$ cat config.mk
export PLATFORM = asap7
export DESIGN_NAME = univ_register
export DESIGN_NICKNAME = d
export VERILOG_FILES = /design/src/rtl/univ_reg_pkg.sv /design/src/rtl/univ_reg_next.sv /design/src/rtl/univ_register.sv
export SDC_FILE = /design/constraint.sdc
export NUM_CORES = 1
export LEC_CHECK = 0
export ABC_AREA = 1
export BUFFER_PORTS_ARGS = -buffer_cell BUFx2_ASAP7_75t_R
export CORE_ASPECT_RATIO = 0.5
export CORE_MARGIN = 3
export CORE_UTILIZATION = 40
export CORNER = BC
export CTS_CLUSTER_DIAMETER = 40
export DETAILED_ROUTE_END_ITERATION = 12
export GPL_TIMING_DRIVEN = 0
export SLEW_MARGIN = 5
export SYNTH_ARGS = -nofsm -noshare
export SYNTH_HDL_FRONTEND = slang
export SYNTH_SLANG_ARGS = --single-unit
$ cat constraint.sdc
# times in ps, capacitances in fF
create_clock -name clk -period 280 [get_ports clk]
set_input_delay 56 -clock clk [delete_from_list [all_inputs] [get_ports clk]]
set_output_delay 56 -clock clk [all_outputs]
set_load 5 [all_outputs]
$ cat src/rtl/univ_reg_pkg.sv
// Shared types for the universal register: 3-bit mode encodings.
// Optional saturation of INC/DEC is selected with UNIV_REG_SAT_EN.
package univ_reg_pkg;

  typedef enum logic [2:0] {
    MODE_HOLD = 3'b000,
    MODE_LOAD = 3'b001,
    MODE_SHL  = 3'b010,
    MODE_SHR  = 3'b011,
    MODE_ROL  = 3'b100,
    MODE_ROR  = 3'b101,
    MODE_INC  = 3'b110,
    MODE_DEC  = 3'b111
  } mode_t;

endpackage

$ cat src/rtl/univ_reg_next.sv
// Next-state function of the universal register (pure combinational).
// `define UNIV_REG_SAT_EN makes INC/DEC saturate at the range ends.
module univ_reg_next
  import univ_reg_pkg::*;
#(
  parameter int WIDTH = 8
) (
  input  mode_t            mode,
  input  logic [WIDTH-1:0] data_q,
  input  logic [WIDTH-1:0] data_in,
  input  logic             ser_in,
  input  logic             ser_q,
  input  logic             carry_q,
  output logic [WIDTH-1:0] data_d,
  output logic             ser_d,
  output logic             carry_d
);

  localparam logic [WIDTH:0] ONE = (WIDTH+1)'(1);

  logic [WIDTH:0] sum;
  logic [WIDTH:0] diff;
  logic           lsb;
  logic           msb;

  assign sum  = {1'b0, data_q} + ONE;
  assign diff = {1'b0, data_q} - ONE;
  assign lsb  = data_q[0];
  assign msb  = data_q[WIDTH-1];

  always_comb begin
    data_d  = data_q;
    ser_d   = ser_q;
    carry_d = carry_q;
    unique case (mode)
      MODE_HOLD: ;
      MODE_LOAD: begin
        data_d  = data_in;
        carry_d = 1'b0;
      end
      MODE_SHL: begin
        data_d  = {data_q[WIDTH-2:0], ser_in};
        ser_d   = msb;
        carry_d = msb;
      end
      MODE_SHR: begin
        data_d  = {ser_in, data_q[WIDTH-1:1]};
        ser_d   = lsb;
        carry_d = lsb;
      end
      MODE_ROL: begin
        data_d  = {data_q[WIDTH-2:0], msb};
        ser_d   = msb;
        carry_d = msb;
      end
      MODE_ROR: begin
        data_d  = {lsb, data_q[WIDTH-1:1]};
        ser_d   = lsb;
        carry_d = lsb;
      end
      MODE_INC: begin
        {carry_d, data_d} = sum;
`ifdef UNIV_REG_SAT_EN
        if (sum[WIDTH]) data_d = data_q;
`endif
      end
      MODE_DEC: begin
        {carry_d, data_d} = diff;
`ifdef UNIV_REG_SAT_EN
        if (diff[WIDTH]) data_d = data_q;
`endif
      end
      default: ;
    endcase
  end

endmodule

$ cat src/rtl/univ_register.sv
// Universal register: load/shift/rotate/count with serial I/O and carry.
// Saturating INC/DEC when UNIV_REG_SAT_EN is defined.
module univ_register
  import univ_reg_pkg::*;
#(
  parameter int               WIDTH   = 8,
  parameter logic [WIDTH-1:0] RST_VAL = '0
) (
  input  logic             clk,
  input  logic             rst,
  input  logic [2:0]       mode,
  input  logic [WIDTH-1:0] data_in,
  input  logic             ser_in,
  output logic [WIDTH-1:0] data_out,
  output logic             ser_out,
  output logic             carry,
  output logic             zero
);

  logic [WIDTH-1:0] data_q, data_d;
  logic             ser_q, ser_d;
  logic             carry_q, carry_d;

  univ_reg_next #(.WIDTH(WIDTH)) u_next (
    .mode    (mode_t'(mode)),
    .data_q  (data_q),
    .data_in (data_in),
    .ser_in  (ser_in),
    .ser_q   (ser_q),
    .carry_q (carry_q),
    .data_d  (data_d),
    .ser_d   (ser_d),
    .carry_d (carry_d)
  );

  always_ff @(posedge clk) begin
    if (rst) begin
      data_q  <= RST_VAL;
      ser_q   <= 1'b0;
      carry_q <= 1'b0;
    end else begin
      data_q  <= data_d;
      ser_q   <= ser_d;
      carry_q <= carry_d;
    end
  end

  assign data_out = data_q;
  assign ser_out  = ser_q;
  assign carry    = carry_q;
  assign zero     = (data_q == '0);

endmodule

==> results of run 1 <==
[Yosys cell counts, drive strengths merged]
| master | number |
|---|---|
| AO22 | 1 |
| AND3 | 4 |
| OA211 | 1 |
| NAND3 | 1 |
| XOR2 | 4 |
| AOI211 | 1 |
| DFFHQN | 10 |
| AO21 | 15 |
| AOI21 | 11 |
| OR3 | 1 |
| AO31 | 1 |
| OR2 | 1 |
| NAND2 | 20 |
| OR4 | 1 |
| OA21 | 6 |
| INV | 22 |
| OAI21 | 10 |
| AOI221 | 3 |
| AND2 | 4 |
| NOR2 | 22 |
| AOI22 | 3 |
| BUF | 6 |
| OA22 | 1 |
[power breakdown]
group | internal [mW] | switching, mW
Clock | 0.0145 | 0.0211
Combinational | 0.0415 | 0.0628
Sequential | 0.0604 | 0.00551
[layer usage]
layer,part of all wire,wire length (µm),up-vias,GRT usage
M5,0.085,34,0,0.0177
M7,0,0,-,0
M4,0.097,39,17,0.0134
M6,0,0,0,0
M2,0.43,172,692,0.0720
M1,-,-,544,-
M3,0.39,155,83,0.0487
[stage by stage]
stage | std cells | hold WS (ps) | utilization
global placement | 203 | 48.5 | 0.494
global route | 206 | 43.7 | 0.499
floorplan | 149 | 50.3 | -
finish | 206 | 43.3 | 0.499
detailed placement | 203 | 48.6 | 0.494
CTS | 206 | 43.2 | 0.499
[how the worst max path moves through the flow]
stage / to / startpoint
floorplan: zero / data_out[1]$_SDFFE_PP0P_
global placement: zero / data_out[1]$_SDFFE_PP0P_
detailed placement: zero / data_out[1]$_SDFFE_PP0P_
CTS: zero / data_out[1]$_SDFFE_PP0P_
global route: zero / data_out[1]$_SDFFE_PP0P_
finish: zero / data_out[1]$_SDFFE_PP0P_
[state kept, by name (all words and copies together) (netlist names)]
| name | cells |
|---|---|
| data_out | 8 |
| carry | 1 |
| ser_out | 1 |
[area by class of cell]
cell class | instances | area share
plain buffers | 6 | 0.0341
clock buffers | 3 | 0.0111
inverters | 22 | 0.0578
multi-input cells | 111 | 0.620
flip-flops and latches | 10 | 0.148
well taps | 32 | 0.0474
repair buffers | 22 | 0.0815
[placed cells by master (no fill, tap or decap), drive strengths merged]
cell type and count:
AOI21 11, AOI221 3, OR2 1, OR3 1
XOR2 4, OAI21 10, AO31 1, DFFHQN 10
NOR2 22, NAND2 20, OA211 1, BUF 31
OR4 1, AOI22 3, NAND3 1, AND3 4
AO21 15, INV 22, OA22 1, AOI211 1
AND2 4, AO22 1, OA21 6
[worst reg2reg max path, stage delays in order, from the launching register on]
cell	delay (ps)
DFFHQNx1	56
NAND2x2	23
NOR2x1	26
NAND3x1	20
XOR2x2	24
OAI21x1	10
OAI21x1	9
AOI21x1	9
[kinds of logic after synthesis]
| kind of cell | count (synthesis) | synth area share |
|---|---|---|
| AND/OR/NAND/NOR | 54 | 0.315 |
| XOR/XNOR | 4 | 0.0379 |
| buffers and inverters | 28 | 0.107 |
| AO/OA/AOI/OAI | 53 | 0.368 |
| flip-flops | 10 | 0.172 |
==> metrics.md, run 1 <==
| Metric | Value |
|---|---|
| Sum of negative setup slack | 0 ps |
| Core Rows | 16 |
| Clk_skew | 2.03 ps |
| Number of global-route vias before repair | 1,229 |
| Fill cells | 232 |
| Area leader, netlist | DFFHQNx1 |
| Remaining DRCs | 0 |
| Design area | 19.7 µm² |
| Multi-input combinational cell area | 12.2 µm² |
| Register area share after synthesis | 0.172 |
| Worst slew margin | 0.829 |
| Final WL | 401 µm |
| CP max FO | 5 |
| Crit start category | register |
| Avg Cell Area, Syn | 0.114 µm² |
| Synth-to-Final Area Change | 16.3% |
| First-pass GRT wire length | 627 µm |
| Fmax | 3930 MHz |
| Cells after Synth | 149 |
| Antenna-violating nets left | 0 |
| Register area | 2.92 µm² |
| Crit path cell chain | NAND2x2 -> NOR2x1 -> NAND3x1 -> OR2x2 -> INVx1 -> BUFx2 |
| WP data required | 224 ps |
| RD Place Congestion | 0.537 |
| Largest net degree at the start of global routing | 11 |
| Initial Util | 0.429 |
| Worst path top cell family by delay | simple AND/OR/NAND/NOR gates |
| Setup violators final | 0 |
| Worst-Skew Late Latency | 30 ps |
| CTS sink count | 10 |
| Avg Vias per Cell | 6.49 |
| CTS resizes | 0 |
| Max Slew Vio Count | 0 |
| Drt pass-1 iters | 2 |
| Hold Crit Class | in2reg |
| Total power | 0.206 mW |
| Max_cap viols | 0 |
| CTS buffer count | 3 |
| Nets | 190 |
| Number of diodes | 0 |
| Max stage delay on crit path | 56 ps |
| Crit path capture type | output pin |
| Worst vdd ir | 2330 µV |
| Placed cell area | 19.5 µm² |
| Slew @ Worst Pin | 54.8 ps |
| Total congestion overflow | 0 |
| Worst r2r dst | data_out[7]$_SDFFE_PP0P_ |
| R2r setup slk | 95 ps |
| Die ar. | 161 µm² |
| Die span in x | 15.2 µm |
| Post-Synthesis Cell Area | 16.9 µm² |
| #FFs+latches synth | 10 |
| Min Tclk post-route | 254 ps |
| IO buf count | 22 |
| RR Startpoint | data_out[1]$_SDFFE_PP0P_ |
| Worst-path clk slew | 17 ps |
| Global-route usage over all layers | 0.0308 |
| Leak pwr | 12.0 nW |
| WP depth | 6 |
| Yosys top cell area share | 0.172 |
| Drt initial violations | 8 |
| Share of layout cells above drive strength 1 | 0.385 |
| Synth Warn # | 1 |
| Die height | 10.6 µm |
| Ranking of synthesized cells by area | DFFHQNx1 (17%), NOR2x1 (9.3%), AO21x1 (7.8%) |
| CP max stage cell | DFFHQNx1 |
| HPWL after DPL | 332 µm |
| Core box area | 39.4 µm² |
| CTS tree | done |
| Post-CTS Setup Bufs | 0 |
| Worst Setup Slack, final | 25.8 ps |
| Min-delay src | rst |
| Worst Hold Depth | 2 |
| RSZ-0062 raised after global routing | false |
| Pwr Density | 10,500 nW/µm² |
| Num ports | 25 |
| Dpl ws | 60.6 ps |
| Vias | 1,336 |
| Final period util | 0.908 |
| H-tree depth | 1 |
| Synth cell types | 30 |
| Outcome | completed |
| Hold Path End | data_out[6]$_SDFFE_PP0P_ |
| CTS max path bufs | 2 |
| Hold buffer count at CTS | 0 |
| Worst reg2reg path depth | 7 |
| Crit Path Category | reg2out |
| Syn nets | 163 |
| Final hold violations | 0 |
| Worst path bufs/invs | 2 |
| DR WL/cell | 1.95 µm |
| Arrival @ worst endpoint | 198 ps |
| Root Driver | BUFx2 |
Power figures use the tool's default switching activity.
==> inputs of run 2 (changes only) <==
ABC_AREA = unset   (was 1)
==> run 2 against run 1 <==
Synthesized area is 0.77% lower. Critical path depth stayed put. Critical endpoint unchanged. Routed wire length is 9.7% higher. Setup slack better by 2.9 ps. Count of clock-buffer cells in the layout is 1 higher. Sequential share of layout area hardly changed. Non-clock buffer count is 10 higher. Sequential power is 2% lower. Clock power is 24% higher. Via count is 9.0% higher. Clock skew is 0.35 ps lower. Fmax is 1.1% higher.
==> metrics.md, run 2 <==
| Metric | Value |
|---|---|
| Outcome | completed |
| Crit Path Category | reg2out |
| Most instantiated cells after synthesis | AO21x1 (18), INVx1 (18), AND2x2 (10), DFFHQNx1 (10), NAND2x1 (10) |
| RD Place Congestion | 0.564 (+5.0%) |
| Clk_skew | 1.68 ps (-0.348 ps) |
| Worst-path clk slew | 16 ps (about the same) |
| Crit start category | register |
| CTS sink count | 10 (unchanged) |
| First-pass GRT wire length | 676 µm (+7.8%) |
| Worst r2r dst | carry$_SDFFE_PP0P_ |
| Global-route usage over all layers | 0.0333 (+0.00246) |
| DR WL/cell | 2.11 µm (+8.2%) |
| Number of diodes | 0 (unchanged) |
| Slew @ Worst Pin | 49.1 ps (-5.66 ps) |
| CTS max path bufs | 2 (unchanged) |
| Final WL | 440 µm (+9.7%) |
| Cells after Synth | 150 (+0.67%) |
| Avg Vias per Cell | 6.97 (+7.4%) |
| Synth-to-Final Area Change | 17.5% |
| Pwr Density | 11,400 nW/µm² (+9.5%) |
| Synth Warn # | 1 (unchanged) |
| Non-filler instance count after layout | 209 (+1.5%) |
| Sum of negative setup slack | 0 ps (unchanged) |
| HPWL after DPL | 353 µm (+6.1%) |
| WHS | 36.2 ps (-7.06 ps) |
| Worst vdd ir | 2710 µV (+16%) |
| #FFs+latches synth | 10 (unchanged) |
| Syn nets | 164 (+0.61%) |
| Root Driver | BUFx2 |
| Num ports | 25 (unchanged) |
| Register area share after synthesis | 0.174 (+0.00135) |
| Crit path capture type | output pin |
| Worst slew margin | 0.846 (+0.0177) |
| Yosys top cell area share | 0.174 (+0.00135) |
| Drt pass-1 iters | 3 (+1) |
| Die height | 10.6 µm (-0.17%) |
| Ranking of synthesized cells by area | DFFHQNx1 (17%), AO21x1 (9.4%), AND2x2 (5.2%) |
| Setup violators final | 0 (unchanged) |
| Drt initial violations | 39 (+31) |
| Synth cell types | 36 (+20%) |
| Total congestion overflow | 0 (unchanged) |
| Worst reg2reg path depth | 6 (-1) |
| CTS tree | done |
| Cells after DPL | 205 (+0.99%) |
| Worst-Skew Late Latency | 30 ps (about the same) |
| Top FF cell, synth | DFFHQNx1 |
| Remaining DRCs | 0 (unchanged) |
| Nets | 192 (+1.1%) |
| Multi-input combinational cell area | 11.4 µm² (-6.5%) |
| R2r setup slk | 90 ps (-5 ps) |
| Simple-Gate Fraction of Synth Area | 0.299 (-0.0158) |
| Max_cap viols | 0 (unchanged) |
| Max Slew Vio Count | 0 (unchanged) |
| Number of global-route vias before repair | 1,265 (+2.9%) |
| Post-Synthesis Cell Area | 16.8 µm² (-0.77%) |
| Initial Util | 0.426 (-0.00332) |
| Crit path launch | data_out[3]$_SDFFE_PP0P_ |
| CTS resizes | 0 (unchanged) |
| XOR/XNOR share of the synthesized area | 0.0582 (+0.0203) |
| Synth async-reset ratio | 0 (unchanged) |
| Hold buffer count at CTS | 0 (unchanged) |
| CP endpoint | zero |
| Die span in x | 15.2 µm (-0.23%) |
| Fmax | 3980 MHz (+1.1%) |
| Post-synthesis compound-gate area fraction | 0.314 (-0.0536) |
| Largest net degree at the start of global routing | 11 (unchanged) |
| Area leader, netlist | DFFHQNx1 |
| M3 routed WL | 166 µm (+7.1%) |
| Die ar. | 160 µm² (-0.40%) |
| RSZ-0062 raised after global routing | false |
| Highest-count cells in the layout ignoring fill and taps | BUFx2 (30), INVx1 (18), AO21x1 (18) |
| Final hold violations | 0 (unchanged) |
| Min Tclk post-route | 251 ps (-2.89 ps) |
| Post-CTS Setup Bufs | 0 (unchanged) |
| Largest family of logic cells by synthesized area | compound AO/OA/AOI/OAI gates |
| H-tree depth | 1 (unchanged) |
| Arrival @ worst endpoint | 195 ps (-3 ps) |
| Core box area | 39.4 µm² (unchanged) |
| Share of layout cells above drive strength 1 | 0.435 (+0.0500) |
| Antenna-violating nets left | 0 (unchanged) |
| WL M4 | 63 µm (+62%) |
| Adder-Cell Fraction of Synth Area | 0.00781 (+0.00781) |
| Leak pwr | 12.6 nW (+5.1%) |
| WP data required | 224 ps (about the same) |
| Register area | 2.92 µm² (unchanged) |
| Max reg flops | 8 (unchanged) |
| Total power | 0.226 mW (+9.8%) |
| RR Startpoint | data_out[2]$_SDFFE_PP0P_ |
| CTS buffer count | 3 (unchanged) |
| Worst Hold Depth | 2 (unchanged) |
| Final period util | 0.898 (-0.0103) |
| Commonest non-fill, non-tap cell in the layout | BUFx2 |
| Fill cells | 250 (+7.8%) |
| IO buf count | 23 (+4.5%) |
| Avg Cell Area, Syn | 0.112 µm² (-1.4%) |
| CP max FO | 10 (+5) |
| Vias | 1,456 (+9.0%) |
| Core Rows | 16 (unchanged) |
| Hold Crit Class | in2reg |
| Wl on M2 | 191 µm (+11%) |
==> run 2: cell count changes in the layout (fill, tap and decap cells not counted), moves of 5 or more <==
cell / delta
AOI21x1: -7
XNOR2x2: +5
NAND2x1: -5
INVx1: +5
NOR2x1: -15
OR3x1: +8
OAI21x1: -8
NAND2x2: -5
AND2x2: +6
INVx2: -7
==> run 2: layout make-up <==
cell class,instances,area share
inverter,18,0.0399
buffer,15,0.0849
timing repair buffer,23,0.0849
tap,32,0.0473
multi-input combinational,107,0.578
sequential,10,0.148
clock buffer,4,0.0170
==> run 2: cells by family after synthesis <==
logic type | count (synthesis)
xor+xnor | 6
fa+ha+maj | 1
buf+inv | 33
compound gates | 47
flops | 10
simple gates | 53
==> run 2: stage by stage <==
step                      area [µm²]  worst slack, ps   util
after floorplan                 16.8             77.5      -
after global placement          19.4             62.5  0.492
after detailed placement        19.4             62.5  0.492
after CTS                       19.7             27.4  0.501
after global routing            19.7             22.1  0.501
final                           19.7             28.7  0.501
==> run 2: how the worst min path moves through the flow <==
stage,startpoint,endpoint,slack [ps]
finish,rst,carry$_SDFFE_PP0P_,36
global route,rst,carry$_SDFFE_PP0P_,35
CTS,rst,carry$_SDFFE_PP0P_,36
detailed placement,carry$_SDFFE_PP0P_,carry$_SDFFE_PP0P_,45
global placement,carry$_SDFFE_PP0P_,carry$_SDFFE_PP0P_,45
floorplan,carry$_SDFFE_PP0P_,carry$_SDFFE_PP0P_,43
==> run 2: power by group <==
group	total, mW	internal [mW]	switching [mW]
Combinational	0.117	0.0575	0.0599
Sequential	0.0644	0.0610	0.00338
Clock	0.0442	0.0230	0.0212
==> run 2: routing by layer <==
metal / GRT usage / vias to the layer above / part of all wire
M1: - / 584 / -
M2: 0.0873 / 756 / 0.43
M3: 0.0476 / 103 / 0.38
M4: 0.0169 / 13 / 0.14
M5: 0.0114 / 0 / 0.043
M6: 0 / 0 / 0
M7: 0 / - / 0
==> run 2: worst max-delay path, stage by stage (launching register included) <==
cell	delay, ps
DFFHQNx1	40
BUFx3	21
AND5x1	37
AND3x1	29
NAND2x1	10
INVx1	7
BUFx2	19
==> inputs of run 3 (changes only) <==
CELL_PAD_IN_SITES_DETAIL_PLACEMENT = 0   (was unset)
CELL_PAD_IN_SITES_GLOBAL_PLACEMENT = 1   (was unset)
PLACE_DENSITY_LB_ADDON = 0.1   (was unset)
RECOVER_POWER = 50   (was unset)
==> run 3 against run 2 <==
Register-to-register slack lost 8 ps. First-iteration DRC count is 51% lower. Sequential share of layout area grew 0.17 points. Fmax fell by 0.75%. Final cell count is the same. Hold slack worse by 0.22 ps.
==> metrics.md, run 3 (synthesis results as in run 2) <==
| Metric | Value |
|---|---|
| Min Tclk post-route | 253 ps (+1.90 ps) |
| Clk_skew | 1.44 ps (-0.242 ps) |
| Total congestion overflow | 0 (unchanged) |
| Nets | 192 (unchanged) |
| Worst slew margin | 0.844 (-0.00244) |
| Vias | 1,461 (+0.34%) |
| Global-route usage over all layers | 0.0337 (+0.000374) |
| Slew @ Worst Pin | 49.9 ps (+0.780 ps) |
| CTS max path bufs | 2 (unchanged) |
| Die ar. | 160 µm² (unchanged) |
| H-tree depth | 1 (unchanged) |
| CP max FO | 10 (unchanged) |
| Share of layout cells above drive strength 1 | 0.435 (unchanged) |
| M4 usage | 0.0192 (+0.00221) |
| Total power | 0.224 mW (-1.1%) |
| Max reg flops | 8 (unchanged) |
| Sum of negative setup slack | 0 ps (unchanged) |
| Crit path capture type | output pin |
| Final hold violations | 0 (unchanged) |
| Arrival @ worst endpoint | 197 ps (+2 ps) |
| Outcome | completed |
| HPWL after DPL | 362 µm (+2.6%) |
| Highest-count cells in the layout ignoring fill and taps | BUFx2 (33), INVx1 (18), AO21x1 (18) |
| RD Place Congestion | 0.559 (-0.76%) |
| WP data required | 224 ps (about the same) |
| Post-CTS Setup Bufs | 0 (unchanged) |
| CTS tree | done |
| RR Startpoint | data_out[2]$_SDFFE_PP0P_ |
| Number of diodes | 0 (unchanged) |
| Avg Vias per Cell | 6.99 (+0.34%) |
| Min-delay src | rst |
| Worst Hold Depth | 2 (unchanged) |
| Hold Path End | carry$_SDFFE_PP0P_ |
| Final period util | 0.904 (+0.00679) |
| Root Driver | BUFx2 |
| Crit Path Category | reg2out |
| Non-filler instance count after layout | 209 (unchanged) |
| Antenna-violating nets left | 0 (unchanged) |
| RSZ-0062 raised after global routing | false |
| First-pass GRT wire length | 678 µm (+0.30%) |
| IO buf count | 23 (unchanged) |
| Max Slew Vio Count | 0 (unchanged) |
| CTS buffer count | 3 (unchanged) |
| Core Rows | 16 (unchanged) |
| Crit start category | register |
| Drt pass-1 iters | 2 (-1) |
| Leak pwr | 12.2 nW (-2.8%) |
| Initial Util | 0.426 (unchanged) |
| WHS | 36.0 ps (-0.225 ps) |
| CTS sink count | 10 (unchanged) |
| Pwr Density | 11,500 nW/µm² (about the same) |
| Final WL | 455 µm (+3.4%) |
| Worst-path clk slew | 15 ps (about the same) |
| Commonest non-fill, non-tap cell in the layout | BUFx2 |
| M3 Use GR | 0.0443 (-0.00323) |
| Remaining DRCs | 0 (unchanged) |
| CTS resizes | 0 (unchanged) |
| Top Usage Layer GRT | M2 |
| Max_cap viols | 0 (unchanged) |
| Hold Crit Class | in2reg |
| DR WL/cell | 2.18 µm (+3.4%) |
| Worst vdd ir | 2810 µV (+3.9%) |
| Worst Setup Slack, final | 26.8 ps (-1.90 ps) |
| Core box area | 39.4 µm² (unchanged) |
| Synth-to-Final Area Change | 16.2% |
| Grt M2 use | 0.0887 (+0.00134) |
| Hold buffer count at CTS | 0 (unchanged) |
| Worst r2r dst | carry$_SDFFE_PP0P_ |
| R2r setup slk | 82 ps (-8 ps) |
| Worst-Skew Late Latency | 30 ps (about the same) |
| Die span in x | 15.2 µm (unchanged) |
| Setup violators final | 0 (unchanged) |
| Largest net degree at the start of global routing | 11 (unchanged) |
| Worst reg2reg path depth | 6 (unchanged) |
| Cells after DPL | 205 (unchanged) |
| Number of global-route vias before repair | 1,257 (-0.63%) |
| Dpl ws | 64.0 ps (+1.58 ps) |
| Num ports | 25 (unchanged) |
| Drt initial violations | 19 (-51%) |
| Die height | 10.6 µm (unchanged) |
| Fmax | 3950 MHz (-0.75%) |
-- run 3: cell types whose count changed in the layout (fill, tap and decap cells not counted) --
cell    change
BUFx6f      -3
BUFx2       +3
-- run 3: critical path, stage by stage (launching register included) --
cell      delay, ps
DFFHQNx1         36
BUFx2            24
AND5x1           37
AND3x1           30
NAND2x1          11
INVx1             7
BUFx2            19
-- run 3: power breakdown --
group	total, mW	internal, mW	switching (mW)
clock	0.0438	0.0229	0.0209
sequential	0.0641	0.0611	0.00302
combinational	0.116	0.0555	0.0602
total	0.224	0.139	0.0841
-- run 3: area by class of cell --
cell class | count | area, µm²
Sequential cell | 10 | 2.92
Clock buffer | 4 | 0.335
Buffer | 15 | 1.46
Inverter | 18 | 0.787
Timing Repair Buffer | 23 | 1.68
Multi-Input combinational cell | 107 | 11.4
Fill cell | 238 | 19.9
Tap cell | 32 | 0.933
-- run 3: worst max path at each step --
stage               cells after the start                      from    to
floorplan                               5  data_out[3]$_SDFFE_PP0P_  zero
global placement                        6  data_out[3]$_SDFFE_PP0P_  zero
detailed placement                      6  data_out[3]$_SDFFE_PP0P_  zero
CTS                                     6  data_out[3]$_SDFFE_PP0P_  zero
global route                            6  data_out[2]$_SDFFE_PP0P_  zero
finish                                  6  data_out[2]$_SDFFE_PP0P_  zero
-- run 3: metal layers --
layer | part of all wire | vias up | wire (µm)
M7 | 0 | - | 0
M6 | 0 | 0 | 0
M5 | 0.057 | 0 | 26
M4 | 0.14 | 12 | 63
M3 | 0.34 | 104 | 155
M2 | 0.46 | 761 | 210
M1 | - | 584 | -
-- run 3: metrics by stage --
stage | instance area [µm²] | utilization
detailed placement | 19.4 | 0.492
global route | 19.5 | 0.495
floorplan | 16.8 | -
global placement | 19.4 | 0.492
finish | 19.5 | 0.495
CTS | 19.7 | 0.501
